===== src/rtl/morse_letter_decoder.sv =====
// ----------------------------------------------------------------------------
// morse_letter_decoder
//
// Decodes a hand-keyed Morse letter (A..H) from a raw key input. Presses are
// timed and classified as glitch / dot / dash. Up to four symbols are collected.
// A long enough release closes the letter, and the letter is then looked up.
//
// Parameters
//   MIN_PRESS   presses shorter than this many cycles are ignored as glitches
//   DASH_MIN    presses at least this many cycles long are dashes, else dots
//   LETTER_GAP  release length in cycles that completes the current letter
//
// Ports
//   clk           system clock
//   rst           asynchronous active-high reset
//   key_in        raw Morse key, 1 = pressed, asynchronous to clk
//   letter        last decoded letter, 0=A .. 7=H
//   letter_valid  one-cycle pulse, letter updated in the same cycle
//   letter_error  one-cycle pulse, unknown sequence or more than 4 symbols
//   busy          high whenever the FSM is not idle
//   sym_count     symbols captured so far for the current letter (0..4)
// ----------------------------------------------------------------------------
module morse_letter_decoder #(
    parameter logic [26:0] MIN_PRESS  = 27'd2_500_000,
    parameter logic [26:0] DASH_MIN   = 27'd50_000_000,
    parameter logic [26:0] LETTER_GAP = 27'd75_000_000
) (
    input  logic       clk,
    input  logic       rst,
    input  logic       key_in,
    output logic [2:0] letter,
    output logic       letter_valid,
    output logic       letter_error,
    output logic       busy,
    output logic [2:0] sym_count
);

    localparam logic [1:0] IDLE  = 2'd0;
    localparam logic [1:0] PRESS = 2'd1;
    localparam logic [1:0] GAP   = 2'd2;

    logic        key_meta;
    logic        key_s;
    logic [1:0]  state;
    logic [1:0]  state_n;
    logic [26:0] cnt;
    logic [3:0]  symbols;
    logic        overflow;

    logic        append;
    logic        sym_bit;
    logic        complete;
    logic        lookup_hit;
    logic [2:0]  lookup_code;

    // Symbols are right-aligned: the first symbol keyed sits at the MSB of a
    // sym_count-wide pattern. Bits above sym_count are always zero because
    // the register is cleared at every letter completion.
    function automatic logic [3:0] lookup(input logic [2:0] n, input logic [3:0] s);
        case ({n, s})
            {3'd2, 4'b0001}: lookup = {1'b1, 3'd0};  // A .-
            {3'd4, 4'b1000}: lookup = {1'b1, 3'd1};  // B -...
            {3'd4, 4'b1010}: lookup = {1'b1, 3'd2};  // C -.-.
            {3'd3, 4'b0100}: lookup = {1'b1, 3'd3};  // D -..
            {3'd1, 4'b0000}: lookup = {1'b1, 3'd4};  // E .
            {3'd4, 4'b0010}: lookup = {1'b1, 3'd5};  // F ..-.
            {3'd3, 4'b0110}: lookup = {1'b1, 3'd6};  // G --.
            {3'd4, 4'b0000}: lookup = {1'b1, 3'd7};  // H ....
            default:         lookup = {1'b0, 3'd0};
        endcase
    endfunction

    assign {lookup_hit, lookup_code} = lookup(sym_count, symbols);

    // NOTE: every signal assigned in this block gets a default first so no
    // path through the case leaves it unassigned, which would infer a latch.
    always_comb begin
        state_n  = state;
        append   = 1'b0;
        sym_bit  = 1'b0;
        complete = 1'b0;
        case (state)
            IDLE: begin
                if (key_s) state_n = PRESS;
            end
            PRESS: begin
                if (!key_s) begin
                    if (cnt < MIN_PRESS) begin
                        // Glitch: drop it, but keep waiting out the gap if
                        // a letter is already in progress.
                        state_n = (sym_count == 3'd0) ? IDLE : GAP;
                    end else begin
                        append  = 1'b1;
                        sym_bit = (cnt >= DASH_MIN);
                        state_n = GAP;
                    end
                end
            end
            GAP: begin
                // Completion is tested first so a key edge landing on the
                // final gap cycle still closes the letter; the new press is
                // then picked up from IDLE on the next cycle.
                if (cnt == LETTER_GAP - 27'd1) begin
                    complete = 1'b1;
                    state_n  = IDLE;
                end else if (key_s) begin
                    state_n = PRESS;
                end
            end
            default: state_n = IDLE;
        endcase
    end

    // NOTE: all state is updated with non-blocking assignments so every flop
    // samples pre-edge values, independent of statement order.
    // NOTE: every register, including the symbol shift register, is reset so
    // a reset mid-letter leaves no partial symbols behind.
    always_ff @(posedge clk or posedge rst) begin
        if (rst) begin
            key_meta     <= 1'b0;
            key_s        <= 1'b0;
            state        <= IDLE;
            cnt          <= '0;
            symbols      <= '0;
            overflow     <= 1'b0;
            letter       <= '0;
            letter_valid <= 1'b0;
            letter_error <= 1'b0;
            busy         <= 1'b0;
            sym_count    <= '0;
        end else begin
            key_meta <= key_in;
            key_s    <= key_meta;
            state    <= state_n;
            busy     <= (state_n != IDLE);

            // Every state entry is a state change, so clearing on change
            // restarts the duration count on entry.
            if (state_n != state)
                cnt <= '0;
            else if (cnt != '1)
                cnt <= cnt + 27'd1;

            letter_valid <= 1'b0;
            letter_error <= 1'b0;

            if (complete) begin
                symbols   <= '0;
                sym_count <= '0;
                overflow  <= 1'b0;
                if (lookup_hit && !overflow) begin
                    letter_valid <= 1'b1;
                    letter       <= lookup_code;
                end else begin
                    letter_error <= 1'b1;
                end
            end else if (append) begin
                if (sym_count == 3'd4) begin
                    overflow <= 1'b1;
                end else begin
                    symbols   <= {symbols[2:0], sym_bit};
                    sym_count <= sym_count + 3'd1;
                end
            end
        end
    end

endmodule

===== config.mk =====
export PLATFORM = ihp-sg13g2
export DESIGN_NAME = morse_letter_decoder
export DESIGN_NICKNAME = d
export VERILOG_FILES = /design/src/rtl/morse_letter_decoder.sv
export SDC_FILE = /design/constraint.sdc
export NUM_CORES = 1
export LEC_CHECK = 0
export BUFFER_PORTS_ARGS = -buffer_cell sg13g2_buf_2
export CAP_MARGIN = 20
export CORE_UTILIZATION = 35
export DETAILED_ROUTE_END_ITERATION = 10
export GPL_ROUTABILITY_DRIVEN = 0
export HOLD_SLACK_MARGIN = 0.06
export SKIP_LAST_GASP = 1
export SLEW_MARGIN = 10
export SYNTH_ARGS = -nofsm -noshare
export SYNTH_HDL_FRONTEND = slang
export SYNTH_SLANG_ARGS = --single-unit
export TNS_END_PERCENT = 5

===== constraint.sdc =====
create_clock -name clk -period 2.1 [get_ports clk]
set_clock_uncertainty 0.15 [all_clocks]
set_input_delay 0.21 -clock clk [delete_from_list [all_inputs] [get_ports clk]]
set_output_delay 0.21 -clock clk [all_outputs]
set_load 0.05 [all_outputs]

**After elaboration in Yosys (flattened, before gate mapping)**

Cells that the tools add are included.

- Equality and inequality tests: 15
- Reduce and logical (&&, ||, !) cells: 11
- Multiplexer cells: 30
- Add/sub/neg operators: 2
- Magnitude comparators: 2

Operators by type and width:

| operator | count |
|---|---|
| 2-to-1 mux 27 bit | 2 |
| case mux 4 bit (8 select lines) | 1 |
| equality test 7 bit, second input constant | 4 |
| adder 27 x 1 -> 27 bit, second input constant | 1 |
| equality test 27 bit, second input constant | 1 |
| greater-or-equal comparator 27 x 26 -> 1 bit, second input constant | 1 |
| < comparator 27 x 22 -> 1 bit, second input constant | 1 |
| inequality test 27 bit, second input constant | 1 |
| equality test 7 x 6 -> 1 bit, second input constant | 3 |
| 2-to-1 mux 1 bit | 15 |
| 2-to-1 mux 4 bit | 3 |
| 2-to-1 mux 2 bit | 5 |
| 2-to-1 mux 3 bit | 3 |
| nonzero test 2 bit | 4 |
| equality test 7 x 5 -> 1 bit, second input constant | 1 |
| case mux 2 bit (3 select lines) | 1 |
| AND reduction 2 bit | 3 |
| adder 3 x 1 -> 3 bit, second input constant | 1 |
| equality test 3 bit, second input constant | 1 |
| zero test 3 bit | 1 |
| equality test 2 x 1 -> 1 bit, second input constant | 1 |
| equality test 2 bit, second input constant | 1 |
| zero test 2 bit | 1 |
| inequality test 2 bit | 1 |
| 3 further kinds | 3 |

- Logic and storage cells: 71
- Output and inout bits: 9
- Register bits: 45

**Depth between registers and ports, before layout**

Gate-level depths: netlist of the first run.

- Depth after elaboration: 7
- Gate-level depth with buffers: 8
- Mapped depth without buffers: 5

**Least setup slack after synthesis of the first run**

OpenSTA, ideal clock, no wires.

- Kind: register to register
- Start point: reg cnt[19]
- End point: reg letter[0]
- Stages on the path, launching flop included: 6
- Arrival: 1214 ps
- Buffers on the path: 0
- Setup slack: 613 ps
- Period minus slack after synthesis: 1487 ps
- Setup time: 123 ps
- Cell sequence: dfrbpq_1 > nand4_1 > nor4_2 > nand4_1 > nor4_2 > mux2_1

- Cells in the longest elaborated chain, start to end: 4

RTL lines:

| what | RTL line | text |
|---|---|---|
| start, declared | 46 | `logic [26:0] cnt;` |
| start signal, assigned | 142 | `cnt <= cnt + 27'd1;` |
| equality test 27 bit | 103 | `if (cnt == LETTER_GAP - 27'd1) begin` |
| 2-to-1 mux 1 bit | 103 |  |
| 2-to-1 mux 1 bit | 82 | `case (state)` |
| AND reduction 2 bit (no source line) | n/a |  |
| end signal, assigned | 153 | `letter <= lookup_code;` |
| end, declared | 31 | `output logic [2:0] letter,` |

Every way passes these cells.
A chain may end at the register's enable or synchronous reset.

**Worst setup path in the final report of the first run**

- Start point: reg cnt[0]
- End point: reg cnt[15]

- Cells in the longest elaborated chain, start to end: 6

RTL lines:

| what | RTL line | text |
|---|---|---|
| < comparator 27 x 22 -> 1 bit | 88 | `if (cnt < MIN_PRESS) begin` |
| 2-to-1 mux 2 bit | 88 |  |
| 2-to-1 mux 2 bit | 87 | `if (!key_s) begin` |
| case mux 2 bit (3 select lines) | 82 |  |
| inequality test 2 bit | 139 | `if (state_n != state)` |
| 2-to-1 mux 27 bit / nonzero test 2 bit (equally long branches) | n/a |  |

Parallel ways exist; a longest one is shown, timed or not. The select of a mux whose other input is x is not followed.

==> results of run 1 <==
routing by layer:
layer   GRT usage  part of all wire  vias to the layer above
Metal5          0                 0                        -
Metal4          0             0.013                        0
Metal3     0.0774              0.44                       16
Metal2      0.119              0.54                      896
Metal1          -                 -                     1085
sequential cells by signal, summed over array words and instances (netlist names), 2 cells and up:
name,count
sym_count,3
symbols,4
state,2
letter,3
cnt,27
layout make-up:
type | count | area [um^2] | share of cell area
multi-input cells | 203 | 2160 | 0.444
clock inverters | 3 | 16.3 | 0.00335
inverters | 15 | 81.6 | 0.0168
flip-flops and latches | 45 | 2200 | 0.452
clock buffers | 9 | 131 | 0.0268
repair buffers | 33 | 278 | 0.0570
cell usage after synthesis:
cell / n
dfrbpq_1: 45
buf_2: 4
a21oi_1: 31
a221oi_1: 5
and4_1: 4
xor2_1: 5
nand4_1: 13
xnor2_1: 9
inv_1: 15
and2_1: 10
or2_2: 1
nor3_1: 11
and3_1: 5
nor4_1: 7
nor4_2: 4
or4_1: 1
a22oi_1: 2
mux2_1: 11
or2_1: 5
or3_1: 9
o21ai_1: 8
nor2_1: 19
nand3_1: 12
nand2b_1: 4
buf_1: 7
nor2b_1: 9
a21o_1: 2
nand2_1: 15
nor2_2: 1
where the power goes:
part | switching, uW | internal (uW)
Sequential | 5.08 | 1160
Combinational | 24.6 | 11.8
Clock | 183 | 162
Total | 213 | 1340
how the worst max path moves through the flow:
stage	startpoint	end	slack, ns	cells past startpoint
2_1_floorplan	cnt[19]	letter[0]	0.61	5
3_3_place_gp	cnt[0]	cnt[15]	0.31	7
3_5_place_dp	cnt[0]	cnt[14]	0.31	7
4_1_cts	cnt[0]	cnt[14]	0.29	7
5_1_grt	cnt[0]	cnt[14]	0.12	7
6_report	cnt[0]	cnt[15]	0.30	7
kinds of logic after synthesis:
kind of cell / Yosys count / share of synthesized area
xor+xnor: 14 / 0.0448
simple gates: 130 / 0.284
mux: 11 / 0.0440
compound gates: 48 / 0.104
flops: 45 / 0.486
buf+inv: 26 / 0.0372
worst reg2reg max path: stages, from the launching register on:
cell and delay [ns]:
dfrbpq_1 0.23, nand4_1 0.18, buf_1 0.17, nor3_1 0.29, buf_1 0.24, nand4_1 0.18, or3_1 0.17, a21oi_1 0.07
stage by stage:
step | std cells | utilization | worst slack (ns)
2_1_floorplan | 274 | - | 0.613
3_3_place_gp | 294 | 0.378 | 0.311
3_5_place_dp | 294 | 0.378 | 0.314
4_1_cts | 308 | 0.392 | 0.288
5_1_grt | 308 | 0.392 | 0.123
6_report | 308 | 0.392 | 0.305
==> metrics, run 1 <==
setup_tns=0 ns; final setup violating endpoints=0; vias in the first global route=2,045; Post-CTS Hold Fix Bufs=2; WHS=0.166 ns; Max Cap Viol=0; Total Routing Usage GR=0.0480; post-cts resize count=0; status=finished, final reports clean; fraction of layout cells with a size suffix above 1=0.0844; Metal4 WL=97 um; sequential fraction of the synthesis area=0.486; leakage power=0.484 uW; first-pass GRT wire length=12.0 mm; DR vias=1,997; CTS Buffer Depth=2; kind of cell adding the most delay to the critical path=simple AND/OR/NAND/NOR gates; critical path required time=2.05 ns; Die Span X=149 um; first-iteration detailed-routing DRC count=107; Tcrit/Tclk final=0.855; H-tree depth=3; largest net degree at the start of global routing=9; Hold Crit Class=in2async; Synth cell types=29; core footprint=0.0124 mm^2; most frequent cells in the layout=dfrbpq_1, a21oi_1, buf_1; vias per cell=6.48; postcts setup bufs=0; crit end category=register; # DRC=0; die area=0.0222 mm^2; Syn Nets=277; Initial Util=0.365; worst-path maximum fanout=8; max-slew violations=0; critical path type=reg2reg; PortBufs=11; Metal2 WL=3.91 mm; total routed wirelength=7.21 mm; area grow syn2layout=7.44%; largest cells by area after synthesis=dfrbpq_1, a21oi_1, mux2_1; Final nets=310; later-pin clock latency in the skew report=0.23 ns; CTS clock-pin slew for the worst setup and hold paths=0.05 ns; placed inst area=0.00469 mm^2; slowest CP cell=nor3_1; GRT overflow=0; CP max stage delay=0.28 ns; clock buffer count from CTS=9; min cycle time layout=1.80 ns; Post-Syn Area=0.00454 mm^2; Wirelength per Cell=23.4 um; die height=149 um; Worst VDD drop=0.00353 V; Slew @ Worst Pin=0.382 ns; Hold Fails Final Rpt=0; Critical Path Start Type=register; row cnt=29; R2R Path Start=cnt[0]; max-fanout violation count=0; cell area after layout=0.00487 mm^2; Root Buffer=buf_4; slew margin rel.=0.848; RSZ-0062 raised after global routing=no; number of synthesized register bits=45; TritonCTS clock tree=built; Design Power=1550 uW; well tap count=0; CP arrival=1.75 ns; crit path buf inv count=2; routed wl Metal3=3.20 mm; post-synth top area share=0.486; length in cells of the worst reg-to-reg path=7; n_diodes=0; IO Count=12; internal reg-to-reg setup slack=0.30 ns; Post-Syn Instances=274; antenna violations before repair=0; PwrDens=318 mW/mm^2; commonest non-fill, non-tap cell in the layout=dfrbpq_1; crit-path cells=nand4_1, buf_1, nor3_1, buf_1, nand4_1, or3_1, a21oi_1; Final HPWL DP=5.45 mm; Antenna Nets Post-Route=0; reg2reg end=cnt[15]; detailed-router iteration count before antenna repair=4; area leader, netlist=dfrbpq_1; Syn Area/Cell=16.6 um^2; CTS Sinks=45; Fillers=799; Ys Warns=1; fmax=557 MHz
Power figures use the tool's default switching activity.
==> inputs of run 2 (changes only) <==
Settings changed: CTS_BUF_LIST from default to sg13g2_buf_4 sg13g2_buf_8, RECOVER_POWER from default to 50.
==> metrics, run 2 (synthesized netlist as in run 1, its figures left out) <==
Worst VDD drop=0.00353 V; Slew @ Worst Pin=0.382 ns; internal reg-to-reg setup slack=0.30 ns; slew margin rel.=0.848; leakage power=0.484 uW; Hold Fails Final Rpt=0; worst-path maximum fanout=8; H-tree depth=3; Critical Path Start Type=register; RSZ-0062 raised after global routing=no; slowest CP cell=nor3_1; PwrDens=319 mW/mm^2; n_diodes=0; Design Power=1550 uW; GRT overflow=0; first-pass GRT wire length=12.0 mm; Wirelength per Cell=23.4 um; core footprint=0.0124 mm^2; status=finished, final reports clean; Top Registers=cnt (27), symbols (4); length in cells of the worst reg-to-reg path=7; well tap count=0; area grow syn2layout=7.20%; max FFs per register=27; Die Span X=149 um; Antenna Nets Post-Route=0; crit-path cells=nand4_1, buf_1, nor3_1, buf_1, nand4_1, or3_1, a21oi_1; PortBufs=11; die area=0.0222 mm^2; TritonCTS clock tree=built; critical path type=reg2reg; crit end category=register; Final HPWL DP=5.45 mm; Max Cap Viol=0; clock buffer count from CTS=9; CTS Buffer Depth=2; total routed wirelength=7.20 mm; vias per cell=6.48; Root Buffer=buf_4; # DRC=0; IO Count=12; antenna violations before repair=0; max-slew violations=0; row cnt=29; postcts setup bufs=0; CP arrival=1.75 ns; detailed-router iteration count before antenna repair=4; Total Routing Usage GR=0.0480; Final nets=310; CTS Sinks=45; vias in the first global route=2,045; Top reg by flops=cnt; fraction of layout cells with a size suffix above 1=0.0649; largest net degree at the start of global routing=9; min cycle time layout=1.80 ns; CP max stage delay=0.28 ns; Hold Crit Class=in2async; most frequent cells in the layout=dfrbpq_1, a21oi_1, buf_1; R2R Path Start=cnt[0]; max-fanout violation count=0; CTS clock-pin slew for the worst setup and hold paths=0.05 ns; setup_tns=0 ns; later-pin clock latency in the skew report=0.23 ns; reg2reg end=cnt[15]; Initial Util=0.365; first-iteration detailed-routing DRC count=98; fmax=557 MHz; Tcrit/Tclk final=0.855; DR vias=1,995; final setup violating endpoints=0; Post-CTS Hold Fix Bufs=2; post-cts resize count=0; critical path required time=2.05 ns; commonest non-fill, non-tap cell in the layout=dfrbpq_1; die height=149 um
run 2: cell types whose count changed in the layout (fill, tap and decap cells not counted):
cell,previous run,this run
buf_1,20,26
buf_2,11,5
run 2: routing by layer:
| layer | up-vias | wire length (um) | part of all wire | track usage |
|---|---|---|---|---|
| Metal1 | 1085 | - | - | - |
| Metal5 | - | 0 | 0 | 0 |
| Metal2 | 894 | 3910 | 0.54 | 0.119 |
| Metal4 | 0 | 97 | 0.013 | 0 |
| Metal3 | 16 | 3190 | 0.44 | 0.0774 |
run 2: worst max-delay path by stage:
stage	start	cells after the start	slack (ns)	to
finish	cnt[0]	7	0.30	cnt[15]
global route	cnt[0]	7	0.12	cnt[14]
CTS	cnt[0]	7	0.29	cnt[14]
detailed placement	cnt[0]	7	0.31	cnt[14]
global placement	cnt[0]	7	0.31	cnt[15]
floorplan	cnt[19]	5	0.61	letter[0]
run 2: through the flow:
step | util | worst slack (ns) | cells | cell area [um^2] | hold slack [ns]
floorplan | - | 0.613 | 274 | 4540 | 0.0336
CTS | 0.392 | 0.288 | 308 | 4870 | 0.157
global placement | 0.378 | 0.311 | 294 | 4690 | 0.0397
detailed placement | 0.378 | 0.314 | 294 | 4690 | 0.0441
global route | 0.392 | 0.123 | 308 | 4860 | 0.157
finish | 0.392 | 0.305 | 308 | 4860 | 0.166
run 2: area by class of cell:
| class | count | area, um^2 |
|---|---|---|
| clock buffer | 9 | 131 |
| clock inverter | 3 | 16.3 |
| fill | 799 | 7560 |
| inverter | 15 | 81.6 |
| multi-input combinational | 203 | 2160 |
| sequential | 45 | 2200 |
| timing repair buffer | 33 | 267 |
run 2: report_power, final:
group / switching, uW / internal (uW)
registers: 5.05 / 1160
logic: 24.6 / 11.6
clock network: 183 / 162
total: 213 / 1340
run 2: worst max-delay path: cells and delay by family, from the launching register on:
kind / cells / cell delay, ns
buf+inv: 2 / 0.41
compound gates: 1 / 0.07
flops: 1 / 0.23
simple gates: 4 / 0.81
==> inputs of run 3 (changes only) <==
Settings changed: ABC_AREA from default to 1.
==> metrics, run 3 <==
vias per cell=6.08; Initial Util=0.365; Critical Path Start Type=register; row cnt=29; Synth cell types=25; Fillers=794; Top Registers=cnt (27), symbols (4); largest net degree at the start of global routing=9; most frequent cells after synthesis=nand2_1, dfrbpq_1, inv_1, nand3_1, nor2_1; status=finished, final reports clean; core footprint=0.0124 mm^2; CTS Buffer Depth=2; fmax=501 MHz; well tap count=0; first-pass GRT wire length=12.9 mm; Worst VDD drop=0.00374 V; critical path required time=2.06 ns; max-slew violations=0; area leader, netlist=dfrbpq_1; Metal2 WL=4.24 mm; GR peak layer=Metal2; routed wl Metal3=3.35 mm; PortBufs=11; later-pin clock latency in the skew report=0.23 ns; CTS clock-pin slew for the worst setup and hold paths=0.05 ns; Root Buffer=buf_4; Final Util=0.412; count leader, synth=nand2_1; Slew @ Worst Pin=0.347 ns; n_diodes=0; Syn Area/Cell=14.1 um^2; commonest non-fill, non-tap cell in the layout=nand2_1; die height=149 um; commonest register cell after synthesis=dfrbpq_1; first-iteration detailed-routing DRC count=155; Antenna Nets Post-Route=0; IO Count=12; antenna violations before repair=0; final setup violating endpoints=0; max FFs per register=27; area grow syn2layout=13.0%; Total Routing Usage GR=0.0502; CTS Sinks=45; Hold Crit Class=reg2reg; fraction of layout cells with a size suffix above 1=0.112; Metal3 usage=0.0768; Wirelength per Cell=20.6 um; Logic pwr share=0.034; R2R Path Start=cnt[0]; sequential group share of total power=0.743; Hold Fails Final Rpt=0; H-tree depth=3; Final HPWL DP=5.89 mm; DR vias=2,329; leakage power=0.473 uW; clock buffer count from CTS=9; Metal4 WL=289 um; Ys Warns=1; Clock Power Share=0.223; TritonCTS clock tree=built; largest cells by area after synthesis=dfrbpq_1, nand2_1, nand3_1; Internal Power=1350 uW; most frequent cells in the layout=nand2_1, inv_1, dfrbpq_1; GRT overflow=0; min cycle time layout=2.00 ns; grt Metal4 use=0.000625; Net Switching=227 uW; sequential fraction of the synthesis area=0.486; Die Span X=149 um; detailed-router iteration count before antenna repair=4; Final nets=385; PwrDens=308 mW/mm^2; Post-Syn Area=0.00453 mm^2; switching part of the total=0.144; Post-Layout Cell Count=383; Max Cap Viol=0; RSZ-0062 raised after global routing=yes; worst-path maximum fanout=8; number of synthesized register bits=45; Tcrit/Tclk final=0.951; vias in the first global route=2,236; Syn Nets=325; DP Cell Count=348; slew margin rel.=0.861; post-synth top area share=0.486; crit end category=register; Metal2 usage=0.130; critical path type=reg2reg; max-fanout violation count=0; CP startpoint=cnt[0]; Post-Syn Instances=322; internal reg-to-reg setup slack=0.10 ns; hold wc startpoint=letter[1]; # DRC=0; Top reg by flops=cnt; CP arrival=1.96 ns; total routed wirelength=7.88 mm; die area=0.0221 mm^2
==> run 3: cell types whose count changed after synthesis, sizes merged, moves of 9 or more <==
cell   delta
a21oi    -17
and2      -9
inv      +30
mux2     -11
nand2    +66
nand3    +17
or3       -9
==> run 3: logic make-up (layout without fill, tap and decap cells) <==
group,count (synthesis),in the layout,share of synthesized area
simple gates,192,192,0.368
compound gates,29,29,0.0596
flops,45,45,0.486
buf+inv,50,111,0.0672
xor+xnor,6,6,0.0192
==> run 3: power by group through the flow <==
stage | Clock (uW) | Sequential, uW | Combinational (uW)
finish | 352 | 1170 | 53.9
floorplan | 0 | 1190 | 30.2
global placement | 0 | 1180 | 49.9
detailed placement | 0 | 1180 | 50.1
CTS | 364 | 1170 | 52.5
global route | 402 | 1170 | 60.8
==> run 3: layout make-up <==
class	count	area [um^2]	area share
Sequential cell	45	2210	0.431
Multi-Input combinational cell	227	2030	0.397
Timing Repair Buffer	54	490	0.0956
Inverter	45	245	0.0478
Clock buffer	9	131	0.0255
Clock inverter	3	16.3	0.00319
==> run 3: path summary, 6_finish.rpt <==
path	cells after the start	endpoint
setup / recovery	14	cnt[3]
hold / removal	2	letter[1]
setup reg to reg	14	cnt[3]
hold reg to reg	2	letter[1]
max in group asynchronous	4	busy
min in group asynchronous	2	cnt[2]
==> run 3: timing repair <==
action	CTS	global route
pin swaps	0	8
endpoints found under the hold margin	2	0
setup buffers	1	20
gates resized for setup	0	12
hold buffers	2	0
setup endpoints to repair	16	25
==> run 3: metal layers <==
metal	part of all wire	up-vias
Metal5	0.00051	-
Metal4	0.037	2
Metal3	0.42	70
Metal2	0.54	1051
Metal1	-	1206
==> run 3: metrics by stage <==
stage               TNS (ns)  total power [uW]  hold slack (ns)  setup WS [ns]  cell area, um^2
finish                     0              1580            0.141          0.103             5120
global route           -1.58              1630            0.157        -0.0816             5120
CTS                   -0.236              1590            0.145        -0.0401             4920
detailed placement    -0.181              1230           0.0358        -0.0464             4730
global placement           0              1230           0.0363         0.0316             4730
floorplan                  0              1220           0.0336          0.314             4530
==> run 3: worst max-delay path, stage by stage, from the launching register on <==
cell      delay (ns)
dfrbpq_2        0.19
nand2_2         0.08
nor3_2          0.14
nand4_1         0.13
buf_2           0.11
nor3_2          0.14
nand3_1         0.17
nor2_2          0.12
nand2_2         0.07
nor2_2          0.11
nand3_1         0.12
nand3b_1        0.13
buf_4           0.11
buf_8           0.09
nand2_1         0.03
